This design was run with modified .lib files in place of the original ASAP7 PDK's. Gate delays, capacitances and power were changed (see the excerpt below), so these are not the results of the original ASAP7. The PDK's .lef, .gds and wire RC files are unchanged.

[config.mk]
export PLATFORM = asap7
export DESIGN_NAME = uart_tx_fifo
export DESIGN_NICKNAME = d
export VERILOG_FILES = /design/src/rtl/uart_tx_fifo_pkg.sv /design/src/rtl/uart_tx_fifo_sync_fifo.sv /design/src/rtl/uart_tx_fifo.sv
export SDC_FILE = /design/constraint.sdc
export NUM_CORES = 1
export LEC_CHECK = 0
export BUFFER_PORTS_ARGS = -buffer_cell BUFx2_ASAP7_75t_R
export CAP_MARGIN = 30
export CORE_UTILIZATION = 60
export CORNER = TC
export DETAILED_ROUTE_END_ITERATION = 8
export GPL_TIMING_DRIVEN = 0
export HOLD_SLACK_MARGIN = 6.0
export PLACE_DENSITY = 0.81
export SETUP_SLACK_MARGIN = 50.0
export SLEW_MARGIN = 15
export SYNTH_ARGS = -nofsm -noshare
export SYNTH_HDL_FRONTEND = slang
export SYNTH_SLANG_ARGS = --single-unit
export TC_NLDM_LIB_FILES = /design/modified/asap7sc7p5t_AO_RVT_TT_nldm_211120.lib /design/modified/asap7sc7p5t_INVBUF_RVT_TT_nldm_220122.lib /design/modified/asap7sc7p5t_OA_RVT_TT_nldm_211120.lib /design/modified/asap7sc7p5t_SIMPLE_RVT_TT_nldm_211120.lib /design/modified/asap7sc7p5t_SEQ_RVT_TT_nldm_220123.lib
[constraint.sdc]
# times in ps, capacitances in fF
create_clock -name clk_i -period 779 [get_ports clk_i]
set_clock_uncertainty 5 [all_clocks]
set_input_delay 0 -clock clk_i [delete_from_list [all_inputs] [get_ports clk_i]]
set_output_delay 0 -clock clk_i [all_outputs]
set_load 5 [all_outputs]
[src/rtl/uart_tx_fifo_pkg.sv]
// Shared definitions for the UART transmit buffer: launch FSM encoding and default depth.
package uart_tx_fifo_pkg;

    localparam int TXF_DEFAULT_DEPTH = 8;

    typedef enum logic [1:0] {
        TXF_IDLE      = 2'd0,
        TXF_WAIT_BUSY = 2'd1,
        TXF_WAIT_DONE = 2'd2
    } txf_state_e;

endpackage

[src/rtl/uart_tx_fifo_sync_fifo.sv]
// Circular register-array FIFO with separate occupancy counter; reusable for an RX buffer.
module sync_fifo
    import uart_tx_fifo_pkg::*;
#(
    parameter int  DEPTH  = TXF_DEFAULT_DEPTH,
    parameter int  WIDTH  = 8,
    localparam int ADDR_W = $clog2(DEPTH)
) (
    input  logic              clk,
    input  logic              rst_n,
    input  logic              flush,
    input  logic              push,
    input  logic [WIDTH-1:0]  push_data,
    input  logic              pop,
    output logic [WIDTH-1:0]  pop_data,
    output logic              full,
    output logic              empty,
    output logic [ADDR_W:0]   count
);

    localparam logic [ADDR_W:0] FULL_COUNT = (ADDR_W + 1)'(DEPTH);

    logic [WIDTH-1:0]  mem [DEPTH];
    logic [ADDR_W-1:0] wr_ptr;
    logic [ADDR_W-1:0] rd_ptr;
    logic              do_push;
    logic              do_pop;

    // A full FIFO refuses a push even when a pop frees a slot in the same cycle.
    assign do_push  = push && !full && !flush;
    assign do_pop   = pop && !empty && !flush;
    assign full     = (count == FULL_COUNT);
    assign empty    = (count == '0);
    assign pop_data = mem[rd_ptr];

    always_ff @(posedge clk or negedge rst_n) begin
        if (!rst_n) begin
            wr_ptr <= '0;
            rd_ptr <= '0;
            count  <= '0;
        end else if (flush) begin
            wr_ptr <= '0;
            rd_ptr <= '0;
            count  <= '0;
        end else begin
            if (do_push) wr_ptr <= wr_ptr + ADDR_W'(1);
            if (do_pop)  rd_ptr <= rd_ptr + ADDR_W'(1);
            case ({do_push, do_pop})
                2'b10:   count <= count + (ADDR_W + 1)'(1);
                2'b01:   count <= count - (ADDR_W + 1)'(1);
                default: count <= count;
            endcase
        end
    end

    always_ff @(posedge clk) begin
        if (do_push) mem[wr_ptr] <= push_data;
    end

endmodule

[src/rtl/uart_tx_fifo.sv]
// Byte buffer between the core's '.' output and the UART transmitter, with a launch sequencer.
module uart_tx_fifo
    import uart_tx_fifo_pkg::*;
#(
    parameter int  DEPTH  = TXF_DEFAULT_DEPTH,
    localparam int ADDR_W = $clog2(DEPTH)
) (
    input  logic              clk_i,
    input  logic              rst_i,
    input  logic              wr_valid_i,
    input  logic [7:0]        wr_data_i,
    output logic              wr_ready_o,
    input  logic              flush_i,
    output logic              tx_start_o,
    output logic [7:0]        tx_data_o,
    input  logic              tx_busy_i,
    output logic              empty_o,
    output logic [ADDR_W:0]   count_o,
    output logic              overflow_o,
    output logic [1:0]        dbg_state
);

    // Write handshake: a byte transfers on a rising edge where wr_valid_i && wr_ready_o;
    // wr_ready_o depends only on the stored count, never on wr_valid_i or a same-cycle pop.

    txf_state_e state;
    txf_state_e state_next;
    logic       start_next;
    logic [7:0] data_next;
    logic       overflow_next;
    logic       pop;
    logic       full;
    logic [7:0] head_data;

    sync_fifo #(
        .DEPTH (DEPTH),
        .WIDTH (8)
    ) u_fifo (
        .clk       (clk_i),
        .rst_n     (rst_i),
        .flush     (flush_i),
        .push      (wr_valid_i),
        .push_data (wr_data_i),
        .pop       (pop),
        .pop_data  (head_data),
        .full      (full),
        .empty     (empty_o),
        .count     (count_o)
    );

    assign wr_ready_o = !full;
    assign dbg_state  = state;

    always_ff @(posedge clk_i or negedge rst_i) begin
        if (!rst_i) begin
            state      <= TXF_IDLE;
            tx_start_o <= 1'b0;
            tx_data_o  <= 8'h00;
            overflow_o <= 1'b0;
        end else begin
            state      <= state_next;
            tx_start_o <= start_next;
            tx_data_o  <= data_next;
            overflow_o <= overflow_next;
        end
    end

    // tx_busy_i only matters once a byte is in flight; IDLE ignores it.
    always_comb begin
        state_next    = state;
        start_next    = 1'b0;
        data_next     = tx_data_o;
        pop           = 1'b0;
        overflow_next = overflow_o;
        if (flush_i) begin
            overflow_next = 1'b0;
        end else if (wr_valid_i && full) begin
            overflow_next = 1'b1;
        end
        case (state)
            TXF_IDLE: begin
                if (!empty_o && !flush_i) begin
                    pop        = 1'b1;
                    start_next = 1'b1;
                    data_next  = head_data;
                    state_next = TXF_WAIT_BUSY;
                end
            end
            TXF_WAIT_BUSY: begin
                if (tx_busy_i) state_next = TXF_WAIT_DONE;
            end
            TXF_WAIT_DONE: begin
                if (!tx_busy_i) state_next = TXF_IDLE;
            end
            default: begin
                state_next = TXF_IDLE;
            end
        endcase
    end

endmodule

[asap7_excerpts/config.mk]
# From asap7/config.mk (excerpt)
# A value set with ?= is a default, which the design's own settings replace.
export DONT_USE_CELLS          = *x1p*_ASAP7* *xp*_ASAP7*
export DONT_USE_CELLS          += SDF* ICG*
export PLACE_DENSITY ?= 0.60
export MIN_ROUTING_LAYER       ?= M2
export MIN_CLK_ROUTING_LAYER   ?= M4
export MAX_ROUTING_LAYER       ?= M7
[asap7_excerpts/tech.lef]
# From asap7/lef/asap7_tech_1x_201209.lef (excerpt)
LAYER M2
  TYPE ROUTING ;
  DIRECTION HORIZONTAL ;
  WIDTH 0.018 ;
  PITCH 0.045 0.036 ;
END M2
LAYER M3
  TYPE ROUTING ;
  DIRECTION VERTICAL ;
  PITCH 0.036 ;
  WIDTH 0.018 ;
END M3
LAYER M4
  TYPE ROUTING ;
  DIRECTION HORIZONTAL ;
  PITCH 0.048 ;
  WIDTH 0.024 ;
END M4
LAYER M5
  TYPE ROUTING ;
  DIRECTION VERTICAL ;
  PITCH 0.048 ;
  WIDTH 0.024 ;
END M5
LAYER M6
  TYPE ROUTING ;
  DIRECTION HORIZONTAL ;
  PITCH 0.064 ;
  WIDTH 0.032 ;
END M6
LAYER M7
  TYPE ROUTING ;
  DIRECTION VERTICAL ;
  PITCH 0.064 ;
  WIDTH 0.032 ;
  TYPE ROUTING ;
  DIRECTION VERTICAL ;
END M7
# From asap7/lef/asap7sc7p5t_28_R_1x_220121a.lef (excerpt)
SITE asap7sc7p5t
  CLASS CORE ;
  SIZE 0.054 BY 0.270 ;
END asap7sc7p5t
[asap7_excerpts/setRC.tcl]
# From asap7/setRC.tcl (excerpt)
# Resistance in kohm and capacitance in fF, per um of wire. Final timing uses extracted values instead.
set_layer_rc -layer M2 -resistance 4.62311E-02 -capacitance 1.84542E-01
set_layer_rc -layer M3 -resistance 3.63251E-02 -capacitance 1.53955E-01
set_layer_rc -layer M4 -resistance 2.03083E-02 -capacitance 1.89434E-01
set_layer_rc -layer M5 -resistance 1.93005E-02 -capacitance 1.71593E-01
set_layer_rc -layer M6 -resistance 1.18619E-02 -capacitance 1.76146E-01
set_layer_rc -layer M7 -resistance 1.25311E-02 -capacitance 1.47030E-01
set_wire_rc -signal -resistance 3.23151E-02 -capacitance 1.73323E-01
set_wire_rc -clock -resistance 5.13971E-02 -capacitance 1.44549E-01
[asap7_excerpts/modified/cells.lib]
/* modified .lib (not the original values) */
/* An excerpt, not the whole library; the values are the modified ones that the flow read. Cells:
   for some kinds of gate, the type with the most total area after synthesis of the first run. It
   also covers part of the worst setup path after synthesis of the first run. Delay tables are given
   for some arcs of that path, cut to the rows and columns near its slews and loads. Where several
   tables fit an arc's edges, the slowest sets its delay; tables that set no delay on this path are
   left out. Further tables are examples, with their first few index points only. Units and nominal
   conditions, the same in each file, are given once. Other cells, attributes and tables are
   omitted. */
/* /design/modified/asap7sc7p5t_AO_RVT_TT_nldm_211120.lib (modified) */
library (asap7sc7p5t_AO_RVT_TT_nldm_211120) {
  delay_model : table_lookup;
  capacitive_load_unit (1,ff);
  leakage_power_unit : "1pW";
  time_unit : "1ps";
  voltage_unit : "1V";
  input_threshold_pct_fall : 50;
  input_threshold_pct_rise : 50;
  nom_voltage : 0.7;
  output_threshold_pct_fall : 50;
  output_threshold_pct_rise : 50;
  slew_lower_threshold_pct_fall : 10;
  slew_lower_threshold_pct_rise : 10;
  slew_upper_threshold_pct_fall : 90;
  slew_upper_threshold_pct_rise : 90;
  lu_table_template (delay_template_7x7_x1) {
    variable_1 : input_net_transition;
    variable_2 : total_output_net_capacitance;
  }
  power_lut_template (power_template_7x7_x1) {
    variable_1 : input_transition_time;
    variable_2 : total_output_net_capacitance;
  }
  cell (AO211x2_ASAP7_75t_R) {
    area : 0.23328;
    pin (Y) {
      direction : output;
      function : "(A1 * A2) + (B) + (C)";
      max_capacitance : 92.16;
      timing () {
        related_pin : "A2";
        timing_sense : positive_unate;
        timing_type : combinational;
        cell_rise (delay_template_7x7_x1) {
          index_1 ("5, 10, 20");
          index_2 ("1.44, 2.88, 5.76");
          values ( \
            "28.8344, 33.0701, 40.2278", \
            "30.067, 34.286, 41.4729", \
            "32.4841, 36.7012, 43.8723" \
          );
        }
      }
    }
    pin (A1) {
      direction : input;
      capacitance : 0.651349;
    }
    pin (A2) {
      direction : input;
      capacitance : 0.613721;
    }
    pin (B) {
      direction : input;
      capacitance : 0.590496;
    }
    pin (C) {
      direction : input;
      capacitance : 0.619106;
    }
  }
  cell (AO21x1_ASAP7_75t_R) {
    area : 0.08748;
    leakage_power () {
      value : 83.7198;
    }
    pin (Y) {
      direction : output;
      function : "(A1 * A2) + (B)";
      max_capacitance : 46.08;
      internal_power () {
        related_pin : "B";
        when : "(!A1 * !A2)";
        rise_power (power_template_7x7_x1) {
          index_1 ("5, 10");
          index_2 ("0.72, 1.44, 2.88");
          values ( \
            "0.143522, 0.149279, 0.153992", \
            "0.137615, 0.143047, 0.147933" \
          );
        }
      }
    }
    pin (A1) {
      direction : input;
      capacitance : 0.400338;
    }
    pin (A2) {
      direction : input;
      capacitance : 0.410414;
    }
    pin (B) {
      direction : input;
      capacitance : 0.410931;
    }
  }
}
/* /design/modified/asap7sc7p5t_INVBUF_RVT_TT_nldm_220122.lib (modified) */
library (asap7sc7p5t_INVBUF_RVT_TT_nldm_211120) {
  lu_table_template (delay_template_7x7_x1) {
    variable_1 : input_net_transition;
    variable_2 : total_output_net_capacitance;
  }
  power_lut_template (power_template_7x7_x1) {
    variable_1 : input_transition_time;
    variable_2 : total_output_net_capacitance;
  }
  cell (BUFx2_ASAP7_75t_R) {
    area : 0.0729;
    leakage_power () {
      value : 92.7697;
    }
    pin (Y) {
      direction : output;
      function : "A";
      max_capacitance : 92.16;
      internal_power () {
        related_pin : "A";
        rise_power (power_template_7x7_x1) {
          index_1 ("5, 10");
          index_2 ("1.44, 2.88, 5.76");
          values ( \
            "0.262427, 0.274977, 0.28631", \
            "0.256923, 0.268431, 0.281265" \
          );
        }
      }
    }
    pin (A) {
      direction : input;
      capacitance : 0.534279;
    }
  }
  cell (BUFx3_ASAP7_75t_R) {
    area : 0.08748;
    pin (Y) {
      direction : output;
      function : "A";
      max_capacitance : 92.16;
      timing () {
        related_pin : "A";
        timing_sense : positive_unate;
        timing_type : combinational;
        cell_rise (delay_template_7x7_x1) {
          index_1 ("5, 10, 20, 40");
          index_2 ("2.88, 5.76, 11.52");
          values ( \
            "17.0333, 21.0857, 28.6466", \
            "18.723, 22.7729, 30.3423", \
            "21.8598, 25.8826, 33.3708", \
            "26.9462, 31.0363, 38.6189" \
          );
        }
      }
    }
    pin (A) {
      direction : input;
      capacitance : 0.62959;
    }
  }
  cell (INVx1_ASAP7_75t_R) {
    area : 0.04374;
    leakage_power () {
      value : 26.6026;
    }
    pin (Y) {
      direction : output;
      function : "!A";
      max_capacitance : 46.08;
      timing () {
        related_pin : "A";
        timing_sense : negative_unate;
        timing_type : combinational;
        cell_rise (delay_template_7x7_x1) {
          index_1 ("5, 10");
          index_2 ("0.72, 1.44");
          values ( \
            "4.97315, 7.0857", \
            "6.26354, 8.36345" \
          );
        }
      }
    }
    pin (A) {
      direction : input;
      capacitance : 0.440149;
    }
  }
}
/* /design/modified/asap7sc7p5t_OA_RVT_TT_nldm_211120.lib (modified) */
library (asap7sc7p5t_OA_RVT_TT_nldm_211120) {
  lu_table_template (delay_template_7x7_x1) {
    variable_1 : input_net_transition;
    variable_2 : total_output_net_capacitance;
  }
  cell (OA21x2_ASAP7_75t_R) {
    area : 0.10206;
    leakage_power () {
      value : 181.378;
    }
    pin (Y) {
      direction : output;
      function : "(A1 * B) + (A2 * B)";
      max_capacitance : 92.16;
      timing () {
        related_pin : "A1";
        timing_sense : positive_unate;
        timing_type : combinational;
        cell_rise (delay_template_7x7_x1) {
          index_1 ("5, 10, 20");
          index_2 ("1.44, 2.88");
          values ( \
            "15.5658, 18.2874", \
            "16.6882, 19.4079", \
            "19.1311, 21.8095" \
          );
        }
      }
    }
    pin (A1) {
      direction : input;
      capacitance : 0.582418;
    }
    pin (A2) {
      direction : input;
      capacitance : 0.614136;
    }
    pin (B) {
      direction : input;
      capacitance : 0.601287;
    }
  }
}
/* /design/modified/asap7sc7p5t_SIMPLE_RVT_TT_nldm_211120.lib (modified) */
library (asap7sc7p5t_SIMPLE_RVT_TT_nldm_211120) {
  lu_table_template (delay_template_7x7_x1) {
    variable_1 : input_net_transition;
    variable_2 : total_output_net_capacitance;
  }
  cell (AND2x2_ASAP7_75t_R) {
    area : 0.08748;
    pin (Y) {
      direction : output;
      function : "(A * B)";
      max_capacitance : 92.16;
      timing () {
        related_pin : "B";
        timing_sense : positive_unate;
        timing_type : combinational;
        cell_fall (delay_template_7x7_x1) {
          index_1 ("10, 20, 40");
          index_2 ("1.44, 2.88");
          values ( \
            "16.3513, 18.8095", \
            "19.2543, 21.6965", \
            "24.3578, 26.8847" \
          );
        }
      }
    }
    pin (A) {
      direction : input;
      capacitance : 0.357661;
    }
    pin (B) {
      direction : input;
      capacitance : 0.389478;
    }
  }
  cell (AND3x1_ASAP7_75t_R) {
    area : 0.08748;
    pin (Y) {
      direction : output;
      function : "(A * B * C)";
      max_capacitance : 46.08;
      timing () {
        related_pin : "C";
        timing_sense : positive_unate;
        timing_type : combinational;
        cell_rise (delay_template_7x7_x1) {
          index_1 ("20, 40");
          index_2 ("1.44, 2.88, 5.76");
          values ( \
            "23.517, 28.6089, 37.9372", \
            "25.8818, 31.0502, 40.4237" \
          );
        }
      }
    }
    pin (A) {
      direction : input;
      capacitance : 0.436419;
    }
    pin (B) {
      direction : input;
      capacitance : 0.409231;
    }
    pin (C) {
      direction : input;
      capacitance : 0.408695;
    }
  }
  cell (AND4x1_ASAP7_75t_R) {
    area : 0.10206;
    leakage_power () {
      value : 80.1512;
    }
    pin (Y) {
      direction : output;
      function : "(A * B * C * D)";
      max_capacitance : 46.08;
    }
    pin (A) {
      direction : input;
      capacitance : 0.440019;
    }
    pin (B) {
      direction : input;
      capacitance : 0.408866;
    }
    pin (C) {
      direction : input;
      capacitance : 0.406485;
    }
    pin (D) {
      direction : input;
      capacitance : 0.420156;
    }
  }
  cell (FAx1_ASAP7_75t_R) {
    area : 0.20412;
    leakage_power () {
      value : 127.313;
    }
    pin (CON) {
      direction : output;
      function : "(!A * !B) + (!A * !CI) + (!B * !CI)";
      max_capacitance : 46.08;
    }
    pin (SN) {
      direction : output;
      function : "(A * B * !CI) + (A * !B * CI) + (!A * B * CI) + (!A * !B * !CI)";
      max_capacitance : 46.08;
      timing () {
        related_pin : "CON";
        timing_sense : negative_unate;
        timing_type : combinational_fall;
        when : "(A * B * !CI)";
        cell_fall (delay_template_7x7_x1) {
          index_1 ("20, 40, 80");
          index_2 ("0.72, 1.44, 2.88");
          values ( \
            "16.9563, 21.3007, 29.0577", \
            "22.1268, 28.0413, 37.5252", \
            "28.8238, 36.9634, 49.6746" \
          );
        }
      }
    }
    pin (A) {
      direction : input;
      capacitance : 1.31541;
    }
    pin (B) {
      direction : input;
      capacitance : 1.43763;
    }
    pin (CI) {
      direction : input;
      capacitance : 1.07601;
    }
  }
  cell (NAND2x1_ASAP7_75t_R) {
    area : 0.08748;
    leakage_power () {
      value : 68.4266;
    }
    pin (Y) {
      direction : output;
      function : "(!A) + (!B)";
      max_capacitance : 46.08;
      timing () {
        related_pin : "B";
        timing_sense : negative_unate;
        timing_type : combinational;
        cell_fall (delay_template_7x7_x1) {
          index_1 ("20, 40, 80");
          index_2 ("0.72, 1.44");
          values ( \
            "8.07048, 10.356", \
            "10.1939, 13.3504", \
            "12.6251, 16.8964" \
          );
        }
      }
    }
    pin (A) {
      direction : input;
      capacitance : 0.782245;
    }
    pin (B) {
      direction : input;
      capacitance : 0.782361;
    }
  }
  cell (NOR2x1_ASAP7_75t_R) {
    area : 0.08748;
    leakage_power () {
      value : 37.7489;
    }
    pin (Y) {
      direction : output;
      function : "(!A * !B)";
      max_capacitance : 46.08;
      timing () {
        related_pin : "A";
        timing_sense : negative_unate;
        timing_type : combinational;
        cell_rise (delay_template_7x7_x1) {
          index_1 ("5, 10");
          index_2 ("0.72, 1.44");
          values ( \
            "8.26157, 10.759", \
            "9.60001, 12.1172" \
          );
        }
      }
    }
    pin (A) {
      direction : input;
      capacitance : 0.821115;
    }
    pin (B) {
      direction : input;
      capacitance : 0.834088;
    }
  }
  cell (OR4x1_ASAP7_75t_R) {
    area : 0.10206;
    leakage_power () {
      value : 65.7319;
    }
    pin (Y) {
      direction : output;
      function : "(A) + (B) + (C) + (D)";
      max_capacitance : 46.08;
      timing () {
        related_pin : "A";
        timing_sense : positive_unate;
        timing_type : combinational;
        cell_rise (delay_template_7x7_x1) {
          index_1 ("5, 10, 20");
          index_2 ("0.72, 1.44");
          values ( \
            "15.251, 18.7153", \
            "17.1663, 20.6141", \
            "20.4601, 23.91" \
          );
        }
      }
    }
    pin (A) {
      direction : input;
      capacitance : 0.554443;
    }
    pin (B) {
      direction : input;
      capacitance : 0.513225;
    }
    pin (C) {
      direction : input;
      capacitance : 0.509433;
    }
    pin (D) {
      direction : input;
      capacitance : 0.527526;
    }
  }
  cell (TIEHIx1_ASAP7_75t_R) {
    area : 0.04374;
    leakage_power () {
      value : 0.666393;
    }
    pin (H) {
      direction : output;
      function : "1";
    }
  }
  cell (XNOR2x1_ASAP7_75t_R) {
    area : 0.17496;
    leakage_power () {
      value : 225.378;
    }
    pin (Y) {
      direction : output;
      function : "(A * B) + (!A * !B)";
      max_capacitance : 46.08;
      timing () {
        related_pin : "A";
        timing_sense : positive_unate;
        timing_type : combinational;
        when : "B";
        cell_rise (delay_template_7x7_x1) {
          index_1 ("5, 10");
          index_2 ("0.72, 1.44");
          values ( \
            "22.4912, 25.0266", \
            "24.1662, 26.5901" \
          );
        }
      }
    }
    pin (A) {
      direction : input;
      capacitance : 1.35241;
    }
    pin (B) {
      direction : input;
      capacitance : 1.34955;
    }
  }
}
/* /design/modified/asap7sc7p5t_SEQ_RVT_TT_nldm_220123.lib (modified) */
library (asap7sc7p5t_SEQ_RVT_TT_nldm_220123) {
  lu_table_template (delay_template_7x7) {
    variable_1 : input_net_transition;
    variable_2 : total_output_net_capacitance;
  }
  power_lut_template (passive_power_template_7x1) {
    variable_1 : input_transition_time;
  }
  cell (DFFASRHQNx1_ASAP7_75t_R) {
    area : 0.37908;
    pin (QN) {
      direction : output;
      function : "IQN";
      max_capacitance : 46.08;
      timing () {
        related_pin : "CLK";
        timing_sense : non_unate;
        timing_type : rising_edge;
        cell_rise (delay_template_7x7) {
          index_1 ("5, 10");
          index_2 ("2.88, 5.76");
          values ( \
            "44.2011, 53.7939", \
            "45.3767, 54.9701" \
          );
        }
      }
    }
    pin (CLK) {
      direction : input;
      capacitance : 0.342545;
    }
    pin (D) {
      direction : input;
      capacitance : 0.415642;
    }
    pin (RESETN) {
      direction : input;
      capacitance : 0.547445;
    }
    pin (SETN) {
      direction : input;
      capacitance : 0.798793;
    }
    ff (IQN,IQNN) {
      clear : "!SETN";
      clocked_on : "CLK";
      next_state : "!D";
      preset : "!RESETN";
    }
  }
  cell (DFFHQNx1_ASAP7_75t_R) {
    area : 0.2916;
    leakage_power () {
      value : 158.519;
    }
    pin (QN) {
      direction : output;
      function : "IQN";
      max_capacitance : 46.08;
    }
    pin (CLK) {
      direction : input;
      capacitance : 0.351305;
      internal_power () {
        when : "(!D * !QN)";
        fall_power (passive_power_template_7x1) {
          index_1 ("5, 10, 20");
          values ( \
            "0.556622, 0.553293, 0.547571" \
          );
        }
      }
    }
    pin (D) {
      direction : input;
      capacitance : 0.413528;
    }
    ff (IQN,IQNN) {
      clocked_on : "CLK";
      next_state : "!D";
    }
  }
}
# results with the modified .lib
Use of the excerpt's cells after synthesis of the first run
Instances and area
  DFFHQNx1: number 64, total area 18.662 um^2
  DFFASRHQNx1: number 22, total area 8.340 um^2
  AO21x1: number 70, total area 6.124 um^2
  BUFx2: number 81, total area 5.905 um^2
  AND4x1: number 50, total area 5.103 um^2
  INVx1: number 88, total area 3.849 um^2
  NAND2x1: number 44, total area 3.849 um^2
  OA21x2: number 34, total area 3.470 um^2
  OR4x1: number 22, total area 2.245 um^2
  AND2x2: number 12, total area 1.050 um^2
  AND3x1: number 9, total area 0.787 um^2
  NOR2x1: number 6, total area 0.525 um^2
  BUFx3: number 3, total area 0.262 um^2
  AO211x2: number 1, total area 0.233 um^2
  FAx1: number 1, total area 0.204 um^2
  XNOR2x1: number 1, total area 0.175 um^2
  TIEHIx1: number 1, total area 0.044 um^2
  other types (18): number 51, total area 7.159 um^2
  total: number 560, total area 67.987 um^2

Worst setup path after synthesis of the first run, arc by arc
OpenSTA, ideal clock, no wires.
Start of the path
  path type: register to register
  launch clock arrival: 0.0 ps
Arcs
  DFFASRHQNx1: pins CLK -> QN, edge in and out rise -> rise, input slew 0.0 ps, output load 5.23 fF, arc delay 50.8 ps
  AND3x1: pins C -> Y, edge in and out rise -> rise, input slew 40.0 ps, output load 1.80 fF, arc delay 27.2 ps
  AO211x2: pins A2 -> Y, edge in and out rise -> rise, input slew 17.7 ps, output load 0.63 fF, arc delay 29.5 ps
  BUFx3: pins A -> Y, edge in and out rise -> rise, input slew 10.8 ps, output load 5.17 fF, arc delay 22.2 ps
  BUFx2: pins A -> Y, edge in and out rise -> rise, input slew 18.6 ps, output load 5.88 fF, arc delay 30.1 ps
  NAND2x1: pins B -> Y, edge in and out rise -> fall, input slew 28.3 ps, output load 1.08 fF, arc delay 10.3 ps
  FAx1: pins CI -> CON, edge in and out fall -> rise, input slew 11.8 ps, output load 2.03 fF, arc delay 37.6 ps
  FAx1: pins CON -> SN, edge in and out rise -> fall, input slew 69.0 ps, output load 0.39 fF, arc delay 23.5 ps
  AND2x2: pins B -> Y, edge in and out fall -> fall, input slew 30.1 ps, output load 0.35 fF, arc delay 19.9 ps
  AO221x1: pins B2 -> Y, edge in and out fall -> fall, input slew 5.5 ps, output load 0.53 fF, arc delay 28.8 ps
  BUFx2: pins A -> Y, edge in and out fall -> fall, input slew 11.9 ps, output load 0.41 fF, arc delay 17.9 ps
At the end point
  arrival time: 297.9 ps
  required time: 768.8 ps
  slack: 470.9 ps

# results with the modified .lib
==> results of run 1 <==
==> kinds of logic (layout without fill, tap and decap cells) <==
logic type               after synthesis  in the layout  share of synthesized area, %
AO/OA/AOI/OAI                        139            139                          22.1
adder cells (fa/ha/maj)                1              1                         0.300
other                                  1             22                        0.0643
XOR/XNOR                               3              3                         0.729
buffers and inverters                176            263                          15.3
AND/OR/NAND/NOR                      154            154                          21.8
flip-flops                            86             86                          39.7
==> area by class of cell <==
class	instances	area, sq um
plain buffers	86	6.46
clock buffers	11	0.889
clock inverters	5	0.306
fillers	591	33.9
inverters	90	3.97
multi-input cells	297	30.5
flip-flops and latches	86	27.0
well taps	78	2.27
tie cells	22	0.962
repair buffers	71	5.18
==> stage by stage <==
| step | utilization (%) | std cells |
|---|---|---|
| floorplan | - | 581 |
| global placement | 65.8 | 688 |
| detailed placement | 65.8 | 688 |
| CTS | 69.3 | 741 |
| global route | 69.6 | 746 |
| finish | 69.6 | 746 |
==> cells in the mapped netlist, drive strengths merged, types with 4 or more instances <==
library cell  number
AND4              50
OA31               8
AND2              12
DFFASRHQN         22
OR4               22
OA21              34
DFFHQN            64
BUF               86
INV               90
NOR2               6
AND3               9
AO21              70
OR3                4
NAND2             44
OA211             18
==> worst reg2reg max path, stage by stage (launching register included) <==
cell and delay [ps]:
DFFASRHQNx1 60, AND3x1 31, AO211x2 32, BUFx3 25, BUFx2 37, NAND2x1 13, FAx1 69, AND2x2 21
AO221x1 29, BUFx2 18
==> sequential cells by signal, indices dropped and copies added (netlist names) <==
register,flops
dbg_state,2
overflow_o,1
tx_data_o,8
tx_start_o,1
u_fifo.count,4
u_fifo.mem,64
u_fifo.rd_ptr,3
u_fifo.wr_ptr,3
==> power groups by stage <==
stage | sequential (W) | combinational (W) | clock [W]
6_report | 0.000182 | 0.000275 | 0.0000636
5_1_grt | 0.000184 | 0.000285 | 0.0000681
4_1_cts | 0.000183 | 0.000274 | 0.0000639
3_5_place_dp | 0.000188 | 0.000268 | 0
3_3_place_gp | 0.000187 | 0.000266 | 0
2_1_floorplan | 0.000185 | 0.000224 | 0
==> path summary, 6_finish.rpt <==
path / slack (ps) / depth (start not counted) / to / start
max reg2reg: 441 / 9 / u_fifo.count[1] / u_fifo.count[0]
min in group asynchronous: 20 / 6 / tx_data_o[0] / rst_i
min reg2reg: 39 / 2 / u_fifo.mem[7][3] / u_fifo.mem[7][3]
max: 441 / 9 / u_fifo.count[1] / u_fifo.count[0]
max in group asynchronous: 725 / 6 / u_fifo.count[1] / rst_i
min: 10 / 5 / u_fifo.mem[4][4] / wr_data_i[4]
==> layer usage <==
metal | vias up | GRT usage, % | wire length, um
M1 | 2032 | - | -
M2 | 2734 | 25.6 | 500
M3 | 422 | 22.4 | 687
M4 | 46 | 3.11 | 208
M5 | 2 | 2.50 | 30
M6 | 0 | 0 | 0
M7 | - | 0 | 0
==> placed cells by master (no fill, tap or decap), types with 2 or more instances in the layout <==
cell type    synthesis  routed
OA31x2               8       8
DFFHQNx1            64      64
AO21x1              70      70
AND2x2              12      12
AOI21x1              2       2
TIEHIx1              1      22
OA211x2             18      18
AO31x2               3       3
NOR2x1               6       6
BUFx6f               2       2
AND3x1               9       9
BUFx2               81     161
INVx2                2       2
OR3x1                3       3
OR4x1               22      22
DFFASRHQNx1         22      22
OA21x2              34      34
AND4x1              50      50
AND5x1               3       3
NAND2x1             44      44
INVx1               88      91
BUFx3                3       3
==> repair_timing <==
item,in CTS,in global routing
endpoints found under the hold margin,97,23
hold buffers,37,5
setup buffers,0,0
resized for setup,0,0
==> summary.txt, run 1 <==
Run status
  – Status: complete, no violations

Worst setup path
  – Worst Setup End Kind: flop
  – Crit path top cell by count: BUFx2
  – Delay-heaviest family, CP: buffers and inverters
  – Critical path buffers and inverters: 3
  – CP Max Fanout: 10
  – Crit-path cells: AND3x1 -> AO211x2 -> BUFx3 -> BUFx2 -> NAND2x1 -> FAx1 -> AND2x2 -> AO221x1 -> BUFx2
  – Critical path data required time: 836 ps
  – Worst Path Arrival: 394 ps
  – Crit path launch type: flop
  – Max incr delay on CP: about 69 ps
  – Crit path kind: reg2reg
  – Crit-path slowest cell: FAx1

Drt
  – Drt first pass iters: 4
  – Vias: 5,236
  – DRC viols: 0
  – WL per Instance: 1.91 um
  – Starting DRT DRC Count: 156
  – Antenna-violating nets left: 0
  – DR vias/cell: ~7
  – Post-Route WL: around 1400 um

STA
  – Final min period: 338 ps
  – Period utilisation layout: a little over two fifths
  – Endpoints failing setup: 0
  – Final Hold Fails: 0
  – Slew @ Worst Pin: 76.6 ps
  – Relative slew slack: 76.1%
  – Final setup margin: ~440 ps
  – Slew Limit Fails: 0
  – Setup TNS: 0 ps
  – RSZ-0062 raised after global routing: false
  – Max Freq: 2960 MHz
  – Fin Hold WS: 9.98 ps

Pwr
  – Power share of the combinational group: between 50% and 60%
  – Sequential share of power: a little over a third
  – Net switching power: 0.000168 W
  – Internal power: 0.000353 W
  – Switching Share: 32.3%
  – Maximum VDD drop: 4780 uV
  – Leakage: 48.6 nW
  – Clock power frac: 12.2%
  – Pwr dens: 6720 mW/mm^2
  – Total power: 0.000521 W

Logic synthesis
  – Post-Syn Instances: 560
  – Register area share after synthesis: 39.7%
  – Dominant cell type by area after synthesis: DFFHQNx1
  – Seq cells post-synth: 86
  – Synth area leaders: DFFHQNx1 (27%), DFFASRHQNx1 (12%), AO21x1 (9.0%)
  – Synth Warn #: 1
  – Distinct cells, synth: 35
  – Synth top area share: 27.5%
  – Async SR Flop Fraction: 25.6%
  – Mapped Area: slightly below 70 sq um
  – Ys flop type: DFFHQNx1
  – Syn Area/Cell: 0.121 sq um

Global route
  – Largest net degree at the start of global routing: 23
  – Global-route wire length before repair: 2270 um
  – Vias in the first global route: 4,708
  – All-Layer GR Usage: a little over a tenth
  – Grt total ovfl: 0

Floorplan
  – Placeable Area: 111 sq um
  – Initial Utilization: 61.0%
  – Chip width: 12.6 um
  – Die Y: roughly 13 um
  – Std cell rows: 39
  – I/O pins: 31
  – Die ar.: 160 sq um

Clocking
  – CTS buffer count: 9
  – H-tree Lvls: 3
  – Clock transition at path regs: 32 ps
  – CTS Root Cell: BUFx2
  – Clock Latency Late Sink: 62 ps
  – TritonCTS clock tree: built
  – Clk sink count: 86
  – CTS Buffer Depth: 2

Worst hold path
  – Hold/Removal Path Class: in2reg

Finish
  – Ant. Diodes: 0
  – Post-route cell area: 77.6 sq um
  – Area grow syn2layout: 14.1%
  – Share of layout cells above drive strength 1: 37.7%
  – Final #Nets: 677

Placement
  – Placer Congestion: 0.616
  – Pre-CTS WS: around 450 ps
  – Post-DP Area: 73.3 sq um
  – DP HPWL: 1020 um
  – PortBufs: 29

Job
  – Max-Cap Viols: 0
Note: power is estimated with default switching activity, not from simulation.
==> run 2, diff against run 1 <==
clock period = 350 ps   (was 779 ps; I/O delays follow)
# results with the modified .lib
==> run 2 against run 1 <==
Against the previous run:
- wire length rose by 3.1%
- clock-buffer cell count rose by 2
- fmax rose by 18%
- sequential power rose by 120%
- cell count rose by 0.94%
- flip-flop and latch count did not move
- register-to-register slack got worse by 380 ps
- global-route usage rose by 0.18 points
- critical path type unchanged
==> summary.txt, run 2 (synthesis gave the netlist of run 1 again) <==
Run status
  – Status: complete, no violations

Floorplan
  – Placeable Area: 111 sq um
  – Die ar.: 160 sq um
  – I/O pins: 31
  – Initial Utilization: 61.0%
  – Chip width: 12.6 um
  – Std cell rows: 39
  – Die Y: 12.6 um

Job
  – Max-Cap Viols: 0

Placement
  – PortBufs: 29
  – Placer Congestion: 0.619
  – DP HPWL: slightly above 1000 um

Global route
  – Vias in the first global route: 4,682
  – Grt total ovfl: 0
  – Global-route wire length before repair: 2290 um
  – All-Layer GR Usage: 11.2%
  – GRT Max-Usage Layer: M2
  – M4 usage: ~2.8%
  – M3 Usage GRT: between 20% and 30%
  – Largest net degree at the start of global routing: 23
  – M2 GRT Util: ~25%

Drt
  – DRT M2 WL: 517 um
  – DR vias/cell: 6.97
  – Vias: 5,250
  – Drt first pass iters: 4
  – WL per Instance: 1.95 um
  – Post-Route WL: 1470 um
  – M4 wire length: 185 um
  – WL M3: 722 um
  – Antenna-violating nets left: 0
  – DRC viols: 0
  – Starting DRT DRC Count: between 150 and 200

Finish
  – Share of layout cells above drive strength 1: 38.8%
  – Most common cell after layout, fill and taps aside: BUFx2
  – Area used by multi-input combinational logic: 30.7 sq um
  – Largest Register: u_fifo.mem
  – FILL cells: 562
  – Ant. Diodes: 0
  – Commonest cells after routing, fill and taps aside: BUFx2 (160), INVx1 (90), AO21x1 (70)
  – Area grow syn2layout: 15.6%
  – Final #Nets: 684
  – Flip-flop and latch area: 27.0 sq um
  – Largest register FFs: 64
  – Biggest regs: u_fifo.mem x64, tx_data_o x8, u_fifo.count x4

Pwr
  – Leakage: 49.9 nW
  – Total power: 0.00120 W
  – Maximum VDD drop: roughly 9700 uV
  – Pwr dens: 15,200 mW/mm^2

Clocking
  – CTS Root Cell: BUFx2
  – CTS buffer count: 9
  – CTS Buffer Depth: 2
  – H-tree Lvls: 3
  – Clock Latency Late Sink: 61 ps
  – Clk sink count: 86
  – Clock transition at path regs: 31 ps
  – TritonCTS clock tree: built

STA
  – Relative slew slack: about three quarters
  – Setup TNS: 0 ps
  – Slew @ Worst Pin: around 74 ps
  – Final min period: 287 ps
  – Period utilisation layout: 82.0%
  – Final Hold Fails: 0
  – RSZ-0062 raised after global routing: false
  – Endpoints failing setup: 0
  – Slew Limit Fails: 0
  – Max Freq: 3480 MHz

Worst setup path
  – CP Max Fanout: 8
  – Worst Path Arrival: 343 ps
  – Worst Setup End Kind: flop
  – Critical path data required time: 406 ps
  – Crit path launch type: flop
  – Crit path kind: reg2reg

Worst hold path
  – Hold/Removal Path Class: in2reg
[run 2: area by class of cell]
class / instances / area share (%)
Buffer: 86 / 8.38
Clock buffer: 13 / 1.47
Clock inverter: 3 / 0.223
Inverter: 90 / 5.06
Multi-Input combinational cell: 297 / 39.0
Sequential cell: 86 / 34.3
Tap cell: 78 / 2.89
Tie cell: 22 / 1.22
Timing Repair Buffer: 78 / 7.36
[run 2: what timing repair did]
action / in CTS / in global routing
hold buffers: 37 / 5
resized for setup: 0 / 4
endpoints found under the setup margin: 2 / 2
setup buffers: 4 / 3
endpoints found under the hold margin: 98 / 17
pin swaps: 1 / 2
[run 2: path summary, 6_finish.rpt]
path / startpoint / end / slack (ps) / cells after the start
hold reg to reg: u_fifo.mem[7][0] / u_fifo.mem[7][0] / 39 / 2
setup / recovery: u_fifo.count[0] / u_fifo.count[1] / 63 / 9
hold / removal: wr_data_i[4] / u_fifo.mem[7][4] / 12 / 4
max in group asynchronous: rst_i / u_fifo.count[0] / 296 / 6
setup reg to reg: u_fifo.count[0] / u_fifo.count[1] / 63 / 9
min in group asynchronous: rst_i / tx_data_o[7] / 21 / 6
[run 2: per-stage QoR]
stage          utilization, %  cell area (sq um)  setup WS [ps]  hold slack (ps)  cells
2_1_floorplan               -               69.1           50.7            -19.4    581
3_3_place_gp             65.9               73.4           37.1             13.7    688
3_5_place_dp             65.9               73.4           35.7             14.1    688
4_1_cts                  69.8               77.8           50.5             6.35    745
5_1_grt                  70.5               78.6           51.0             6.97    753
6_report                 70.5               78.6           62.9             11.6    753
[run 2: power breakdown]
part           total [W]  internal, W  switching [W]
Combinational   0.000637     0.000372       0.000265
Sequential      0.000402     0.000368      0.0000342
Clock           0.000157    0.0000782      0.0000791
Total            0.00120     0.000818       0.000379
[run 2: layer usage]
metal	share of wire, %	up-vias
M7	0	-
M3	49	406
M1	-	2046
M6	0.068	0
M4	13	43
M2	35	2753
M5	2.9	2
[run 2: critical path, stage by stage, from the launching register on]
cell and delay, ps:
DFFASRHQNx1 52, AND4x1 19, BUFx6f 16, OR3x2 41
INVx3 13, NAND2x2 8, FAx1 64, AND2x2 21
AO221x1 29, BUFx2 18
==> run 3, diff against run 2 <==
CORE_UTILIZATION = 55   (was 60)
PLACE_DENSITY = 0.78   (was 0.81)
clock period = 250 ps   (was 350 ps; I/O delays follow)
# results with the modified .lib
==> run 3 against run 2 <==
Against the previous run:
- utilization decreased by 1.0 points
- clock-buffer cell count fell by 2
- non-clock buffer count is 17 higher
- register-to-register slack worse by 120 ps
- clock power is 54% higher
- sequential power grew 42%
- die area is 7.6% higher
- final area increased by 5.7%
- the flow now finishes with violations (negative setup slack)
- cell count grew 2.7%
- first-iteration DRC count fell by 32%
- combinational power is 68% higher
==> summary.txt, run 3 (synthesis gave the netlist of run 1 again) <==
Run status
  – Status: complete, but fails checks
  – Violated checks: negative setup slack

Drt
  – M4 wire length: between 200 and 250 um
  – DR vias/cell: approximately 7.1
  – Post-Route WL: between 1500 and 2000 um
  – Antenna-violating nets left: 0
  – WL per Instance: 2.07 um
  – DRC viols: 0
  – DRT M2 WL: 549 um
  – Starting DRT DRC Count: between 100 and 150
  – Vias: 5,475
  – WL M3: 772 um
  – Drt first pass iters: 4

Floorplan
  – Die ar.: 172 sq um
  – Placeable Area: 120 sq um
  – Chip width: approximately 13 um
  – I/O pins: 31
  – Std cell rows: 40
  – Die Y: roughly 13 um
  – Initial Utilization: around 57%

Placement
  – Placer Congestion: just over 0.6
  – PortBufs: 29
  – Pre-CTS WS: -63.4 ps
  – Post-DP Area: 74.2 sq um
  – DP HPWL: 1040 um

Worst setup path
  – CP Max Fanout: 4
  – Crit path kind: reg2reg
  – Worst Path Arrival: 355 ps
  – R2R cell count: 9
  – Reg-to-reg setup timing slack: -54 ps
  – Critical path buffers and inverters: 3
  – Reg2reg start: u_fifo.count[2]
  – Crit-path slowest cell: FAx1
  – Crit path launch type: flop
  – Delay-heaviest family, CP: adder cells
  – RR Endpoint: u_fifo.count[1]
  – Max incr delay on CP: between 70 and 80 ps
  – Worst Setup End Kind: flop
  – Critical path data required time: 302 ps
  – CP startpoint: u_fifo.count[2]
  – Crit-path cells: AND3x1 -> AO211x2 -> BUFx6f -> BUFx12f -> NAND2x2 -> FAx1 -> AND2x2 -> AO221x1 -> BUFx3

Global route
  – Global-route wire length before repair: 2410 um
  – Largest net degree at the start of global routing: 23
  – Grt total ovfl: 0
  – All-Layer GR Usage: about 11%
  – Vias in the first global route: ~5,000

Finish
  – Final #Nets: 702
  – Largest register FFs: 64
  – Area grow syn2layout: 22.2%
  – Largest Register: u_fifo.mem
  – Ant. Diodes: 0
  – Share of layout cells above drive strength 1: 42.3%
  – Commonest cells after routing, fill and taps aside: BUFx2 (125), INVx1 (90), AO21x1 (70)
  – Biggest regs: u_fifo.mem x64, tx_data_o x8, u_fifo.count x4
  – FILL cells: 596
  – Post-route cell area: 83.1 sq um
  – Layout Utilization: 69.5%
  – Most common cell after layout, fill and taps aside: BUFx2

STA
  – Relative slew slack: 74.0%
  – Slew Limit Fails: 0
  – Final Hold Fails: 0
  – Fin Hold WS: 8.27 ps
  – Period utilisation layout: 121%
  – Setup TNS: -1328 ps
  – Final min period: 304 ps
  – Final setup margin: -53.6 ps
  – Slew @ Worst Pin: 83.2 ps
  – Endpoints failing setup: 68
  – Max Freq: 3290 MHz
  – RSZ-0062 raised after global routing: true

Pwr
  – Maximum VDD drop: 14,900 uV
  – Leakage: ~56 nW
  – Pwr dens: 22,600 mW/mm^2

Clocking
  – TritonCTS clock tree: built
  – CTS buffer count: 9
  – Clk sink count: 86
  – H-tree Lvls: 3
  – CTS Buffer Depth: 2
  – CTS Root Cell: BUFx4
  – Clock Latency Late Sink: 61 ps
  – Clock transition at path regs: about 21 ps

Worst hold path
  – Hold Path Origin: wr_data_i[6]
  – Hold path depth: 4
  – Hold EP: u_fifo.mem[5][6]
  – Hold/Removal Path Class: in2reg

Job
  – Max-Cap Viols: 0
[run 3: timing repair]
action,in CTS,in global routing
gates cloned,4,2
gates resized for setup,30,15
endpoints found under the setup margin,82,85
setup buffers,22,11
pin swaps,12,20
hold buffers,27,1
hold endpoints to repair,96,1
[run 3: metrics by stage]
stage	instances	total power, W
finish	773	0.00188
global route	773	0.00193
detailed placement	690	0.00144
global placement	690	0.00143
floorplan	581	0.00130
CTS	759	0.00183
[run 3: per-layer routing]
layer / part of all wire (%) / global-route usage, % / vias to the layer above
M7: 0 / 0 / -
M1: - / - / 2083
M5: 4.4 / 3.84 / 0
M6: 0 / 0 / 0
M2: 34 / 25.9 / 2872
M3: 48 / 21.1 / 456
M4: 13 / 2.40 / 64
[run 3: area by class of cell]
| type | count | area (sq um) | area share (%) |
|---|---|---|---|
| Multi-Input combinational cell | 298 | 31.4 | 37.8 |
| Sequential cell | 86 | 27.0 | 32.5 |
| Timing Repair Buffer | 95 | 8.46 | 10.2 |
| Buffer | 86 | 7.45 | 8.97 |
| Inverter | 90 | 3.98 | 4.79 |
| Tap cell | 80 | 2.33 | 2.81 |
| Clock buffer | 11 | 1.15 | 1.39 |
| Tie cell | 22 | 0.962 | 1.16 |
| Clock inverter | 5 | 0.306 | 0.368 |
[run 3: power by group]
| group | internal, W | total [W] | switching (W) | leakage (nW) |
|---|---|---|---|---|
| clock | 0.000130 | 0.000241 | 0.000112 | 1.07 |
| combinational | 0.000670 | 0.00107 | 0.000398 | 43.0 |
| sequential | 0.000517 | 0.000572 | 0.0000553 | 12.4 |
| total | 0.00132 | 0.00188 | 0.000565 | 56.4 |
[run 3: worst max path at each step]
stage                       to  cells past startpoint
2_1_floorplan  u_fifo.count[1]                      9
3_3_place_gp   u_fifo.count[1]                      9
3_5_place_dp   u_fifo.count[1]                      9
4_1_cts        u_fifo.count[1]                      9
5_1_grt        u_fifo.count[1]                      9
6_report       u_fifo.count[1]                      9
[run 3: worst min-delay path: stages]
cell and delay [ps]:
BUFx2 13, BUFx2 24, OR4x1 23, OA21x2 13
